**config.mk**
```make
export PLATFORM = ihp-sg13g2
export DESIGN_NAME = byte_access_ctrl
export DESIGN_NICKNAME = d
export VERILOG_FILES = /design/src/rtl/byte_access_ctrl.sv
export SDC_FILE = /design/constraint.sdc
export NUM_CORES = 1
export LEC_CHECK = 0
export ABC_AREA = 1
export BUFFER_PORTS_ARGS = -buffer_cell sg13g2_buf_2
export CAP_MARGIN = 20
export CORE_UTILIZATION = 55
export DETAILED_ROUTE_END_ITERATION = 12
export PLACE_DENSITY = 0.94
export SYNTH_ARGS = -nofsm -noshare
export SYNTH_HDL_FRONTEND = slang
export SYNTH_SLANG_ARGS = --single-unit
```
**constraint.sdc**
```tcl
create_clock -name clk -period 2.4 [get_ports clk]
set_input_delay 0.24 -clock clk [delete_from_list [all_inputs] [get_ports clk]]
set_output_delay 0.24 -clock clk [all_outputs]
set_load 0.02 [all_outputs]
```
**src/rtl/byte_access_ctrl.sv**
```systemverilog
// Byte/word load-store sequencer onto a word-wide memory port (byte store = read-modify-write).
// Latency req->done: 3 cycles word/byte load and word store, 4 cycles byte store, +1 per memory wait cycle.
// Backpressure: requests only sampled in IDLE; memory stalls via mem_ack. Optional BYTE_SIGN_EXT_EN adds sx.
module byte_access_ctrl #(
    parameter int WIDTH = 32
) (
    input  logic             clk,
    input  logic             reset,
    input  logic             req,
    input  logic             we,
    input  logic             bsel,
    input  logic [WIDTH-1:0] addr,
    input  logic [1:0]       byte_idx,
    input  logic [WIDTH-1:0] wdata,
`ifdef BYTE_SIGN_EXT_EN
    input  logic             sx,
`endif
    output logic [WIDTH-1:0] rdata,
    output logic             done,
    output logic             busy,
    output logic [WIDTH-1:0] mem_addr,
    output logic [WIDTH-1:0] mem_wdata,
    output logic             mem_wen,
    output logic             mem_req,
    input  logic             mem_ack,
    input  logic [WIDTH-1:0] mem_rdata
);

    localparam logic [1:0] S_IDLE = 2'd0;
    localparam logic [1:0] S_RD   = 2'd1;
    localparam logic [1:0] S_WR   = 2'd2;
    localparam logic [1:0] S_DONE = 2'd3;

    logic [1:0]       state;
    logic             we_q;
    logic             bsel_q;
    logic [1:0]       idx_q;
    logic [7:0]       wbyte_q;
    logic             sx_q;
    logic [7:0]       lane;
    logic [WIDTH-1:0] merged;
    logic [WIDTH-1:0] load_val;

`ifdef BYTE_SIGN_EXT_EN
    logic sx_in;
    assign sx_in = sx;
`else
    logic sx_in;
    assign sx_in = 1'b0;
`endif

    // Lane k lives at bits [8k+7:8k]; index kept 5 bits wide so it cannot wrap.
    always_comb begin
        lane   = mem_rdata[{idx_q, 3'b000} +: 8];
        merged = mem_rdata;
        merged[{idx_q, 3'b000} +: 8] = wbyte_q;
        if (!bsel_q)
            load_val = mem_rdata;
        else if (sx_q && lane[7])
            load_val = {{(WIDTH-8){1'b1}}, lane};
        else
            load_val = {{(WIDTH-8){1'b0}}, lane};
    end

    always_ff @(posedge clk) begin
        if (!reset) begin
            state     <= S_IDLE;
            we_q      <= 1'b0;
            bsel_q    <= 1'b0;
            idx_q     <= 2'd0;
            wbyte_q   <= 8'd0;
            sx_q      <= 1'b0;
            rdata     <= '0;
            done      <= 1'b0;
            busy      <= 1'b0;
            mem_addr  <= '0;
            mem_wdata <= '0;
            mem_wen   <= 1'b0;
            mem_req   <= 1'b0;
        end else begin
            case (state)
                S_IDLE: begin
                    if (req) begin
                        we_q     <= we;
                        bsel_q   <= bsel;
                        idx_q    <= byte_idx;
                        wbyte_q  <= wdata[7:0];
                        sx_q     <= sx_in;
                        busy     <= 1'b1;
                        mem_addr <= addr;
                        mem_req  <= 1'b1;
                        if (we && !bsel) begin
                            mem_wdata <= wdata;
                            mem_wen   <= 1'b1;
                            state     <= S_WR;
                        end else begin
                            mem_wen <= 1'b0;
                            state   <= S_RD;
                        end
                    end
                end
                S_RD: begin
                    if (mem_ack) begin
                        if (we_q) begin
                            // mem_req stays high: the write follows the read with no gap.
                            mem_wdata <= merged;
                            mem_wen   <= 1'b1;
                            state     <= S_WR;
                        end else begin
                            rdata   <= load_val;
                            mem_req <= 1'b0;
                            done    <= 1'b1;
                            state   <= S_DONE;
                        end
                    end
                end
                S_WR: begin
                    if (mem_ack) begin
                        mem_req <= 1'b0;
                        mem_wen <= 1'b0;
                        done    <= 1'b1;
                        state   <= S_DONE;
                    end
                end
                default: begin
                    done  <= 1'b0;
                    busy  <= 1'b0;
                    state <= S_IDLE;
                end
            endcase
        end
    end

endmodule

```
==> out/metrics.cfg, run 1 <==
[synth]
synth_area_um2 = 11040
synth_comb_area_leader = simple AND/OR/NAND/NOR gates
yosysWarnings = 1
synth_top_area_share_pct = 50.59
ys_seq_area_share_pct = 50.59
yosys.area_share.simple_pct = 21.81
netlist_top_cells_area = dfrbpq_1 (51%), a21oi_1 (9.9%), nand2_1 (8.3%)
yosys.area.top_type = dfrbpq_1
synth.most_common_cell = nand2_1
ys_types = 22
synth_xor_area_share_pct = 0
synth_top_cells_by_count = nand2_1 (127), a21oi_1 (121), dfrbpq_1 (114), inv_1 (75), o21ai_1 (56)
synth_compound_gate_area_share_pct = 17.69
synthFlopType = dfrbpq_1
synth_cells = 740
avgSynthCellArea_um2 = 14.92
synth_seq_cells = 114
muxShareOfSynthArea_pct = 0

[min_path]
hp-class = input pin to flip-flop
hp-start = addr[9]

[floorplan]
core_um2 = 19740
rows = 37
ios = 204
fp.dieW_um = 176.7
nWellTaps = 0
start_util_pct = 55.94
die-area_um2 = 31220
die_y_um = 176.7

[clock_tree]
cts_tree = built
post_cts_resized = 0
cts_buffer_depth = 3
cts_setup_buffers = 0
cts_max_level = 5
clock-sinks = 114
cts_buffers = 49
clkSlewWorstSetupHoldPaths_ps = 20
hold_buffers = 0
clk_latency_ps = 370
cts_root_buf = buf_8

[sta]
finalMaxSlewViolations = 0
fmax_mhz = 628.4
worst_pin_slew_ps = 378.8
post-route-min-period_ps = 1591
max_slew_margin_pct = 84.89
skew_ps = 14.05
setup_viol = 0
drv_fanout = 1
finalCritPeriodShare_pct = 66.30
grt_setup_unrepaired = no
fin_tns_setup_ps = 0
finalHoldViolations = 0

[placement]
port_buffers = 203
place.gp.congestion = 0.5834
dp_cells = 1077
dp_hpwl_mm = 22.48

[worst_setup_path]
cp-start-kind = flip-flop
end_kind = flip-flop
critPathMaxFanout = 8
cp-startpoint = state[1]
timing.rr.start = state[1]
crit_type = flip-flop to flip-flop
required_ps = 2640
arrival_ps = 1830

[drt]
vias = 6374
wl_mm = 29.49
firstDrtPassIters = 5
via_per_inst = 5.591
first_iter_violations = 550
wl_per_cell_um = 25.86
drc = 0
ant_nets = 0

[grt]
gr-total-overflow = 0
grt_pass1_vias = 6155
grt_pass1_wl_mm = 43.75
grt_antenna_before_repair = 0
grt_usage_pct = 12.61
grt_max_degree = 17

[run]
maxCapViolCount = 0

[power]
pwr_density_cell_nw_per_um2 = 496.3
ir_drop_mv = 8.957
p_leak_nw = 407.7

[final_layout]
antenna_cells = 0
syn2layout_area_growth_pct = 37.65
layout.nets = 1232
drive_gt1_share_pct = 26.40
fin_cells = 1140

[run_status]
violations = fanout limit
outcome = finished, violations left

## cell type report
cell class,count,area [um2]
Multi-Input combinational cell,491,4362
Tie cell,114,827.4
Sequential cell,114,5585
Clock inverter,14,76.20
Fill cell,812,4540
Timing Repair Buffer,277,2380
Inverter,81,462.7
Clock buffer,49,1504
## worst max-delay path, stage by stage (launching register included)
cell and delay (ps):
dfrbpq_1 230, nor2_2 100, inv_1 60, nor2_2 130
buf_1 180, buf_1 170, buf_1 180, buf_1 210
o21ai_1 110, a21oi_1 90
## path summary, 6_finish.rpt
check / slack [ps] / end / cells after the start
hold / removal: 40 / mem_addr[9] / 3
setup reg to reg: 810 / mem_addr[5] / 9
hold reg to reg: 300 / mem_wen / 2
setup / recovery: 810 / mem_addr[5] / 9
## placed cells by master, fill, tap and decap left out
cell type,n
buf_2,204
nand2_1,127
a21oi_1,121
dfrbpq_1,114
tiehi,114
inv_1,89
buf_1,73
o21ai_1,56
nand2_2,36
nand2b_1,36
nor2b_1,34
buf_8,33
a22oi_1,32
nand3_1,32
buf_16,16
or2_1,8
nor2_2,5
inv_2,3
inv_4,3
nor2_1,2
nor3_2,1
nand4_1,1
## flip-flops by register name, indices dropped and copies added (netlist names)
name	count
we_q	1
mem_req	1
rdata	32
mem_addr	32
idx_q	2
wbyte_q	8
busy	1
bsel_q	1
done	1
state	2
mem_wen	1
mem_wdata	32
## stage by stage
| step | hold slack [ps] | area, um2 | setup WS (ps) | utilization [%] | total power [mW] |
|---|---|---|---|---|---|
| finish | 36.24 | 15200 | 808.8 | 77.00 | 7.542 |
| global route | 15.77 | 15200 | 687.7 | 77.00 | 7.820 |
| CTS | 19.91 | 15200 | 837.3 | 77.00 | 7.526 |
| detailed placement | 296.9 | 13620 | 872.1 | 68.99 | 4.713 |
| global placement | 276.5 | 13620 | 966.7 | 68.99 | 4.662 |
| floorplan | 297.2 | 11860 | 1391 | - | 4.260 |
## power breakdown
group	internal [mW]	switching, mW	total (mW)
Sequential	3.05	0.134	3.19
Clock	1.99	0.800	2.79
Combinational	0.595	0.970	1.57
Total	5.64	1.90	7.54
## routing by layer
layer / vias to the layer above / global-route usage, % / routed length [um]
Metal2: 2880 / 32.30 / 14630
Metal5: - / 0 / 21
Metal1: 3176 / - / -
Metal4: 2 / 0.6541 / 2067
Metal3: 316 / 19.02 / 12760
## cell families (layout without fill, tap and decap cells)
kind of cell | count (synthesis) | count (layout)
simple gates | 282 | 282
compound gates | 209 | 209
buf+inv | 134 | 421
flops | 114 | 114
other cells | 1 | 114
Note: power is estimated with default switching activity, not from simulation.
==> run 2: changes to the inputs <==
Settings changed: CORE_UTILIZATION 55 to 53, PLACE_DENSITY 0.94 to 0.92.
Clock period 2.4 ns to 1.55 ns, I/O delays scaled along.
==> run 2 against run 1 <==
Against the previous run:
- the run still ends with fanout limit unresolved
- non-clock buffer count up 54
- first-iteration DRC count up 21%
- via count up 10%
- largest cell class unchanged
- highest routed layer unchanged
==> out/metrics.cfg, run 2 (synthesized netlist as in run 1, its figures left out) <==
[run_status]
outcome = finished, violations left
violations = fanout limit

[clock_tree]
cts_buffer_depth = 3  ; unchanged
cts_setup_buffers = 0  ; unchanged
clk_latency_ps = 370  ; about the same
clock-sinks = 114  ; unchanged
cts_tree = built
cts_root_buf = buf_8
cts_buffers = 49  ; unchanged
cts_max_level = 5  ; unchanged
clkSlewWorstSetupHoldPaths_ps = 20  ; about the same

[worst_setup_path]
cp-startpoint = state[1]
critPathMaxFanout = 8  ; unchanged
required_ps = 1780  ; -860 ps
crit_chain = nor2_2 -> inv_1 -> nor2_2 -> inv_1 -> buf_1 -> o21ai_1 -> dlygate4sd3_1 -> a21oi_1
reg2reg_depth = 8  ; -1
worstSetupEndpoint = idx_q[0]
cp-start-kind = flip-flop
timing.rr.start = state[1]
crit_type = flip-flop to flip-flop
arrival_ps = 1660  ; -170 ps
r2r-end = idx_q[0]
timing.reg2reg.setup_slack_ps = 130  ; -680 ps
cp_slowest_stage_delay_ps = 390  ; +160 ps
end_kind = flip-flop
cp_slowest_cell = dlygate4sd3_1

[final_layout]
drive_gt1_share_pct = 25.71  ; -0.69 points
final_core_util_pct = 79.60  ; +2.6 points
syn2layout_area_growth_pct = 45.21
final_cell_mix = buf_2 (209), nand2_1 (127), a21oi_1 (121)
final_common_cell = buf_2
antenna_cells = 0  ; unchanged
top_regs = mem_addr: 32 flops, mem_wdata: 32 flops, rdata: 32 flops
n_fill_cell = 744  ; -8.4%
layout.nets = 1286  ; +4.4%

[placement]
dp_hpwl_mm = 23.38  ; +4.0%
port_buffers = 203  ; unchanged
place.gp.congestion = 0.5931  ; +1.7%

[drt]
via_per_inst = 5.873  ; +5.0%
wl_mm = 34.30  ; +16%
first_iter_violations = 664  ; +21%
vias = 7012  ; +10%
wl_metal2_mm = 16.38  ; +12%
drc = 0  ; unchanged
top_layer = Metal5
firstDrtPassIters = 4  ; -1
wl_per_cell_um = 28.73  ; +11%
ant_nets = 0  ; unchanged
wl_metal4_mm = 3.738  ; +81%
route.metal3.wl_mm = 14.08  ; +10%

[power]
ir_drop_mv = 10.93  ; +22%
clkPwrFrac_pct = 36.4  ; -0.6 points
internal_power_mw = 8.814  ; +56%
pwr_density_cell_nw_per_um2 = 738.5  ; +49%
switchingPower_mw = 3.026  ; +59%
power_frac_comb_pct = 21.9  ; +1.1 points
swShare_pct = 25.55  ; +0.31 points
seqPwrFrac_pct = 41.7  ; -0.5 points
p_leak_nw = 410.8  ; +0.76%

[grt]
grt_antenna_before_repair = 0  ; unchanged
grt_usage_pct = 14.25  ; +1.6 points
grt_pass1_wl_mm = 50.53  ; +16%
grt_max_degree = 17  ; unchanged
gr-total-overflow = 0  ; unchanged
grt_pass1_vias = 6901  ; +12%

[sta]
max_slew_margin_pct = 83.55  ; -1.3 points
post-route-min-period_ps = 1425  ; -166.3 ps
finalMaxSlewViolations = 0  ; unchanged
grt_setup_unrepaired = no
skew_ps = 13.89  ; -0.1557 ps
worst_pin_slew_ps = 412.5  ; +33.69 ps
finalCritPeriodShare_pct = 91.93  ; +26 points
setup_viol = 0  ; unchanged
fmax_mhz = 701.8  ; +12%
finalHoldViolations = 0  ; unchanged
fin_tns_setup_ps = 0  ; unchanged
drv_fanout = 1  ; unchanged

[floorplan]
ios = 204  ; unchanged
fp.dieW_um = 179.3  ; +1.5%
core_um2 = 20140  ; +2.0%
start_util_pct = 54.82  ; -1.1 points
rows = 37  ; unchanged
die-area_um2 = 32160  ; +3.0%
die_y_um = 179.3  ; +1.5%
nWellTaps = 0  ; unchanged

[min_path]
hp-class = input pin to flip-flop

[run]
maxCapViolCount = 0  ; unchanged

[run 2: worst max-delay path: cells and delay by family (launching register included)]
kind,cells,cell delay [ps]
and+or+nand+nor,2,220
AOI/OAI and AO/OA,2,140
DFF,1,240
buffers and inverters,4,690
[run 2: worst min-delay path by stage]
stage                            start          end  slack [ps]  cells after the start
final                         wdata[3]   wbyte_q[3]          10                      3
after global routing      mem_rdata[0]     rdata[0]           6                      3
after CTS                     wdata[3]   wbyte_q[3]         0.8                      3
after detailed placement          busy         busy         290                      2
after global placement            done         done         280                      2
after floorplan                addr[0]  mem_addr[0]         250                      2
[run 2: metrics by stage]
stage                     power, mW  area, um2  std cells  hold WS [ps]  worst slack (ps)
final                         11.84      16030       1194         12.06             125.0
after global routing          12.25      16030       1194         5.729             29.74
after CTS                     11.73      16030       1194        0.8188             165.8
after detailed placement      7.332      13680       1084         294.7             194.4
after global placement        7.253      13680       1084         280.7             272.3
after floorplan               6.596      11860        853         254.5             556.9
[run 2: layer usage]
layer	global-route usage [%]	up-vias
Metal1	-	3294
Metal2	35.99	3192
Metal3	20.54	501
Metal4	2.398	25
Metal5	0	-
[run 2: area by class of cell]
cell class                 count  area, um2  share of cell area (%)
clock buffer                  49       1504                   9.382
clock inverter                14      76.20                  0.4753
inverter                      81      462.7                   2.886
multi-input combinational    491       4362                   27.21
sequential                   114       5585                   34.83
tie                          114      827.4                   5.161
timing repair buffer         331       3215                   20.05
[run 2: what timing repair did]
action / 4_1_cts / 5_1_grt
endpoints found under the hold margin: 46 / 0
setup endpoints to repair: 0 / 1
resized for setup: 0 / 1
hold buffers: 47 / 0
[run 2: power by group through the flow]
stage                     Combinational [mW]  Sequential [mW]  Clock (mW)
final                                   2.60             4.94        4.30
after detailed placement                2.39             4.94           0
after global placement                  2.32             4.93           0
after floorplan                         1.44             5.16           0
after global routing                    2.81             4.98        4.47
after CTS                               2.50             4.92        4.30
==> run 3: changes to the inputs <==
Settings changed: RECOVER_POWER from default to 50.
==> run 3 against run 2 <==
Against the previous run:
- the run still ends with fanout limit unresolved
- die area stayed put
- utilization is 0.93 points lower
- clock power barely moved
- critical path type unchanged
- critical endpoint unchanged
- sequential cell count did not move
- largest cell class unchanged
- register-to-register slack worse by 50 ps
- largest power group unchanged
- total power down 0.94%
==> out/metrics.cfg, run 3 (synthesized netlist as in run 1, its figures left out) <==
[run_status]
outcome = finished, violations left
violations = fanout limit

[power]
power_frac_comb_pct = 21.3  ; -0.6 points
pwr_density_cell_nw_per_um2 = 740.2  ; +0.23%
seqPwrFrac_pct = 42.0  ; +0.3 points
p_leak_nw = 405.4  ; -1.3%
internal_power_mw = 8.720  ; -1.1%
clkPwrFrac_pct = 36.7  ; +0.3 points
switchingPower_mw = 3.008  ; -0.57%
power.total_mw = 11.73  ; -0.94%
swShare_pct = 25.65  ; +0.096 points
ir_drop_mv = 10.86  ; -0.63%

[drt]
wl_mm = 34.24  ; -0.18%
first_iter_violations = 601  ; -9.5%
drc = 0  ; unchanged
firstDrtPassIters = 5  ; +1
wl_per_cell_um = 28.68  ; -0.18%
via_per_inst = 5.891  ; +0.31%
vias = 7034  ; +0.31%
ant_nets = 0  ; unchanged

[final_layout]
layout.nets = 1286  ; unchanged
syn2layout_area_growth_pct = 43.52
seqCellArea_um2 = 5585  ; unchanged
n_fill_cell = 817  ; +9.8%
antenna_cells = 0  ; unchanged
final_common_cell = buf_1
final_cell_mix = buf_1 (175), nand2_1 (127), a21oi_1 (121)
top_regs = mem_addr: 32 flops, mem_wdata: 32 flops, rdata: 32 flops
fin_cells = 1194  ; unchanged
drive_gt1_share_pct = 17.17  ; -8.5 points
multi_input_comb_area_um2 = 4358  ; about the same

[clock_tree]
cts_tree = built
cts_buffer_depth = 3  ; unchanged
cts_buffers = 49  ; unchanged
clk_latency_ps = 370  ; about the same
clock-sinks = 114  ; unchanged
cts_setup_buffers = 0  ; unchanged
cts_root_buf = buf_8
clkSlewWorstSetupHoldPaths_ps = 20  ; about the same
cts_max_level = 5  ; unchanged

[sta]
finalMaxSlewViolations = 0  ; unchanged
finalCritPeriodShare_pct = 94.94  ; +3.0 points
fmax_mhz = 679.5  ; -3.2%
grt_setup_unrepaired = no
max_slew_margin_pct = 83.54  ; about the same
post-route-min-period_ps = 1472  ; +46.62 ps
setup_viol = 0  ; unchanged
fin_ws_ps = 78.41  ; -46.62 ps
skew_ps = 15.10  ; +1.208 ps
drv_fanout = 1  ; unchanged
finalHoldViolations = 0  ; unchanged
worst_pin_slew_ps = 412.7  ; +0.1416 ps
fin_tns_setup_ps = 0  ; unchanged

[floorplan]
start_util_pct = 54.82  ; unchanged
core_um2 = 20140  ; unchanged
ios = 204  ; unchanged
rows = 37  ; unchanged
nWellTaps = 0  ; unchanged
fp.dieW_um = 179.3  ; unchanged
die-area_um2 = 32160  ; unchanged
die_y_um = 179.3  ; unchanged

[worst_setup_path]
cp_slowest_cell = dlygate4sd3_1
cp-startpoint = state[1]
required_ps = 1780  ; about the same
path_delay_family = buffers and inverters
path_common_cell = inv_1
cp_num_buf_inv = 4  ; unchanged
cp-start-kind = flip-flop
end_kind = flip-flop
cp_slowest_stage_delay_ps = 390  ; about the same
timing.reg2reg.setup_slack_ps = 80  ; -50 ps
crit_type = flip-flop to flip-flop
arrival_ps = 1700  ; +40 ps
timing.rr.start = state[1]
crit_chain = nor2_1 -> inv_1 -> nor2_2 -> inv_1 -> buf_1 -> o21ai_1 -> dlygate4sd3_1 -> a21oi_1
critPathMaxFanout = 8  ; unchanged

[grt]
gr-total-overflow = 0  ; unchanged
grt_max_degree = 17  ; unchanged
grt_pass1_vias = 6901  ; unchanged
grt_usage_pct = 14.25  ; unchanged
grt_antenna_before_repair = 0  ; unchanged
grt_pass1_wl_mm = 50.53  ; unchanged

[min_path]
hp-class = input pin to flip-flop
hp-start = wdata[3]

[placement]
pre_cts_ws_ps = 194.4  ; unchanged
dp_cells = 1084  ; unchanged
dp_hpwl_mm = 23.38  ; unchanged
place.gp.congestion = 0.5931  ; unchanged
port_buffers = 203  ; unchanged

[run]
maxCapViolCount = 0  ; unchanged

## run 3: cell count changes in the layout (fill, tap and decap cells not counted)
| cell | previous run | this run |
|---|---|---|
| buf_1 | 74 | 175 |
| nor2_2 | 5 | 4 |
| buf_2 | 209 | 108 |
| nor2_1 | 2 | 3 |
## run 3: layout make-up
type                            count  area share [%]
Multi-Input combinational cell    491           27.50
Timing Repair Buffer              331           19.13
Sequential cell                   114           35.25
Tie cell                          114           5.222
Clock buffer                       49           9.493
Inverter                           81           2.920
Clock inverter                     14          0.4809
## run 3: power by group through the flow
stage | Clock (mW) | Sequential, mW | Combinational, mW
after floorplan | 0 | 5.16 | 1.44
after global placement | 0 | 4.93 | 2.32
after detailed placement | 0 | 4.94 | 2.39
after CTS | 4.30 | 4.92 | 2.50
after global routing | 4.47 | 4.97 | 2.71
final | 4.30 | 4.93 | 2.50
## run 3: routing by layer
metal	wire length, um	up-vias	global-route usage (%)
Metal1	-	3291	-
Metal2	16070	3210	35.99
Metal3	14150	525	20.54
Metal4	3966	8	2.398
Metal5	48	-	0
## run 3: worst register-to-register path, stage delays in order (launching register included)
cell and delay, ps:
dfrbpq_1 230, nor2_1 150, inv_1 80, nor2_2 110, inv_1 80, buf_1 160, o21ai_1 100, dlygate4sd3_1 390
a21oi_1 40
## run 3: stage by stage
| step | hold slack (ps) | cell area, um2 | util (%) |
|---|---|---|---|
| 2_1_floorplan | 254.5 | 11860 | - |
| 3_3_place_gp | 280.7 | 13680 | 67.94 |
| 3_5_place_dp | 294.7 | 13680 | 67.94 |
| 4_1_cts | 0.8188 | 16030 | 79.59 |
| 5_1_grt | 5.733 | 15850 | 78.68 |
| 6_report | 10.94 | 15850 | 78.68 |
## run 3: path summary, 6_finish.rpt
check | end | cells past startpoint
worst max-delay path | idx_q[0] | 8
worst min-delay path | wbyte_q[3] | 3
worst max register to register | idx_q[0] | 8
worst min register to register | mem_wen | 2
## run 3: repair_timing
item,CTS,global route
endpoints found under the setup margin,0,1
hold endpoints to repair,46,0
hold buffers,47,0
gates resized for setup,0,1
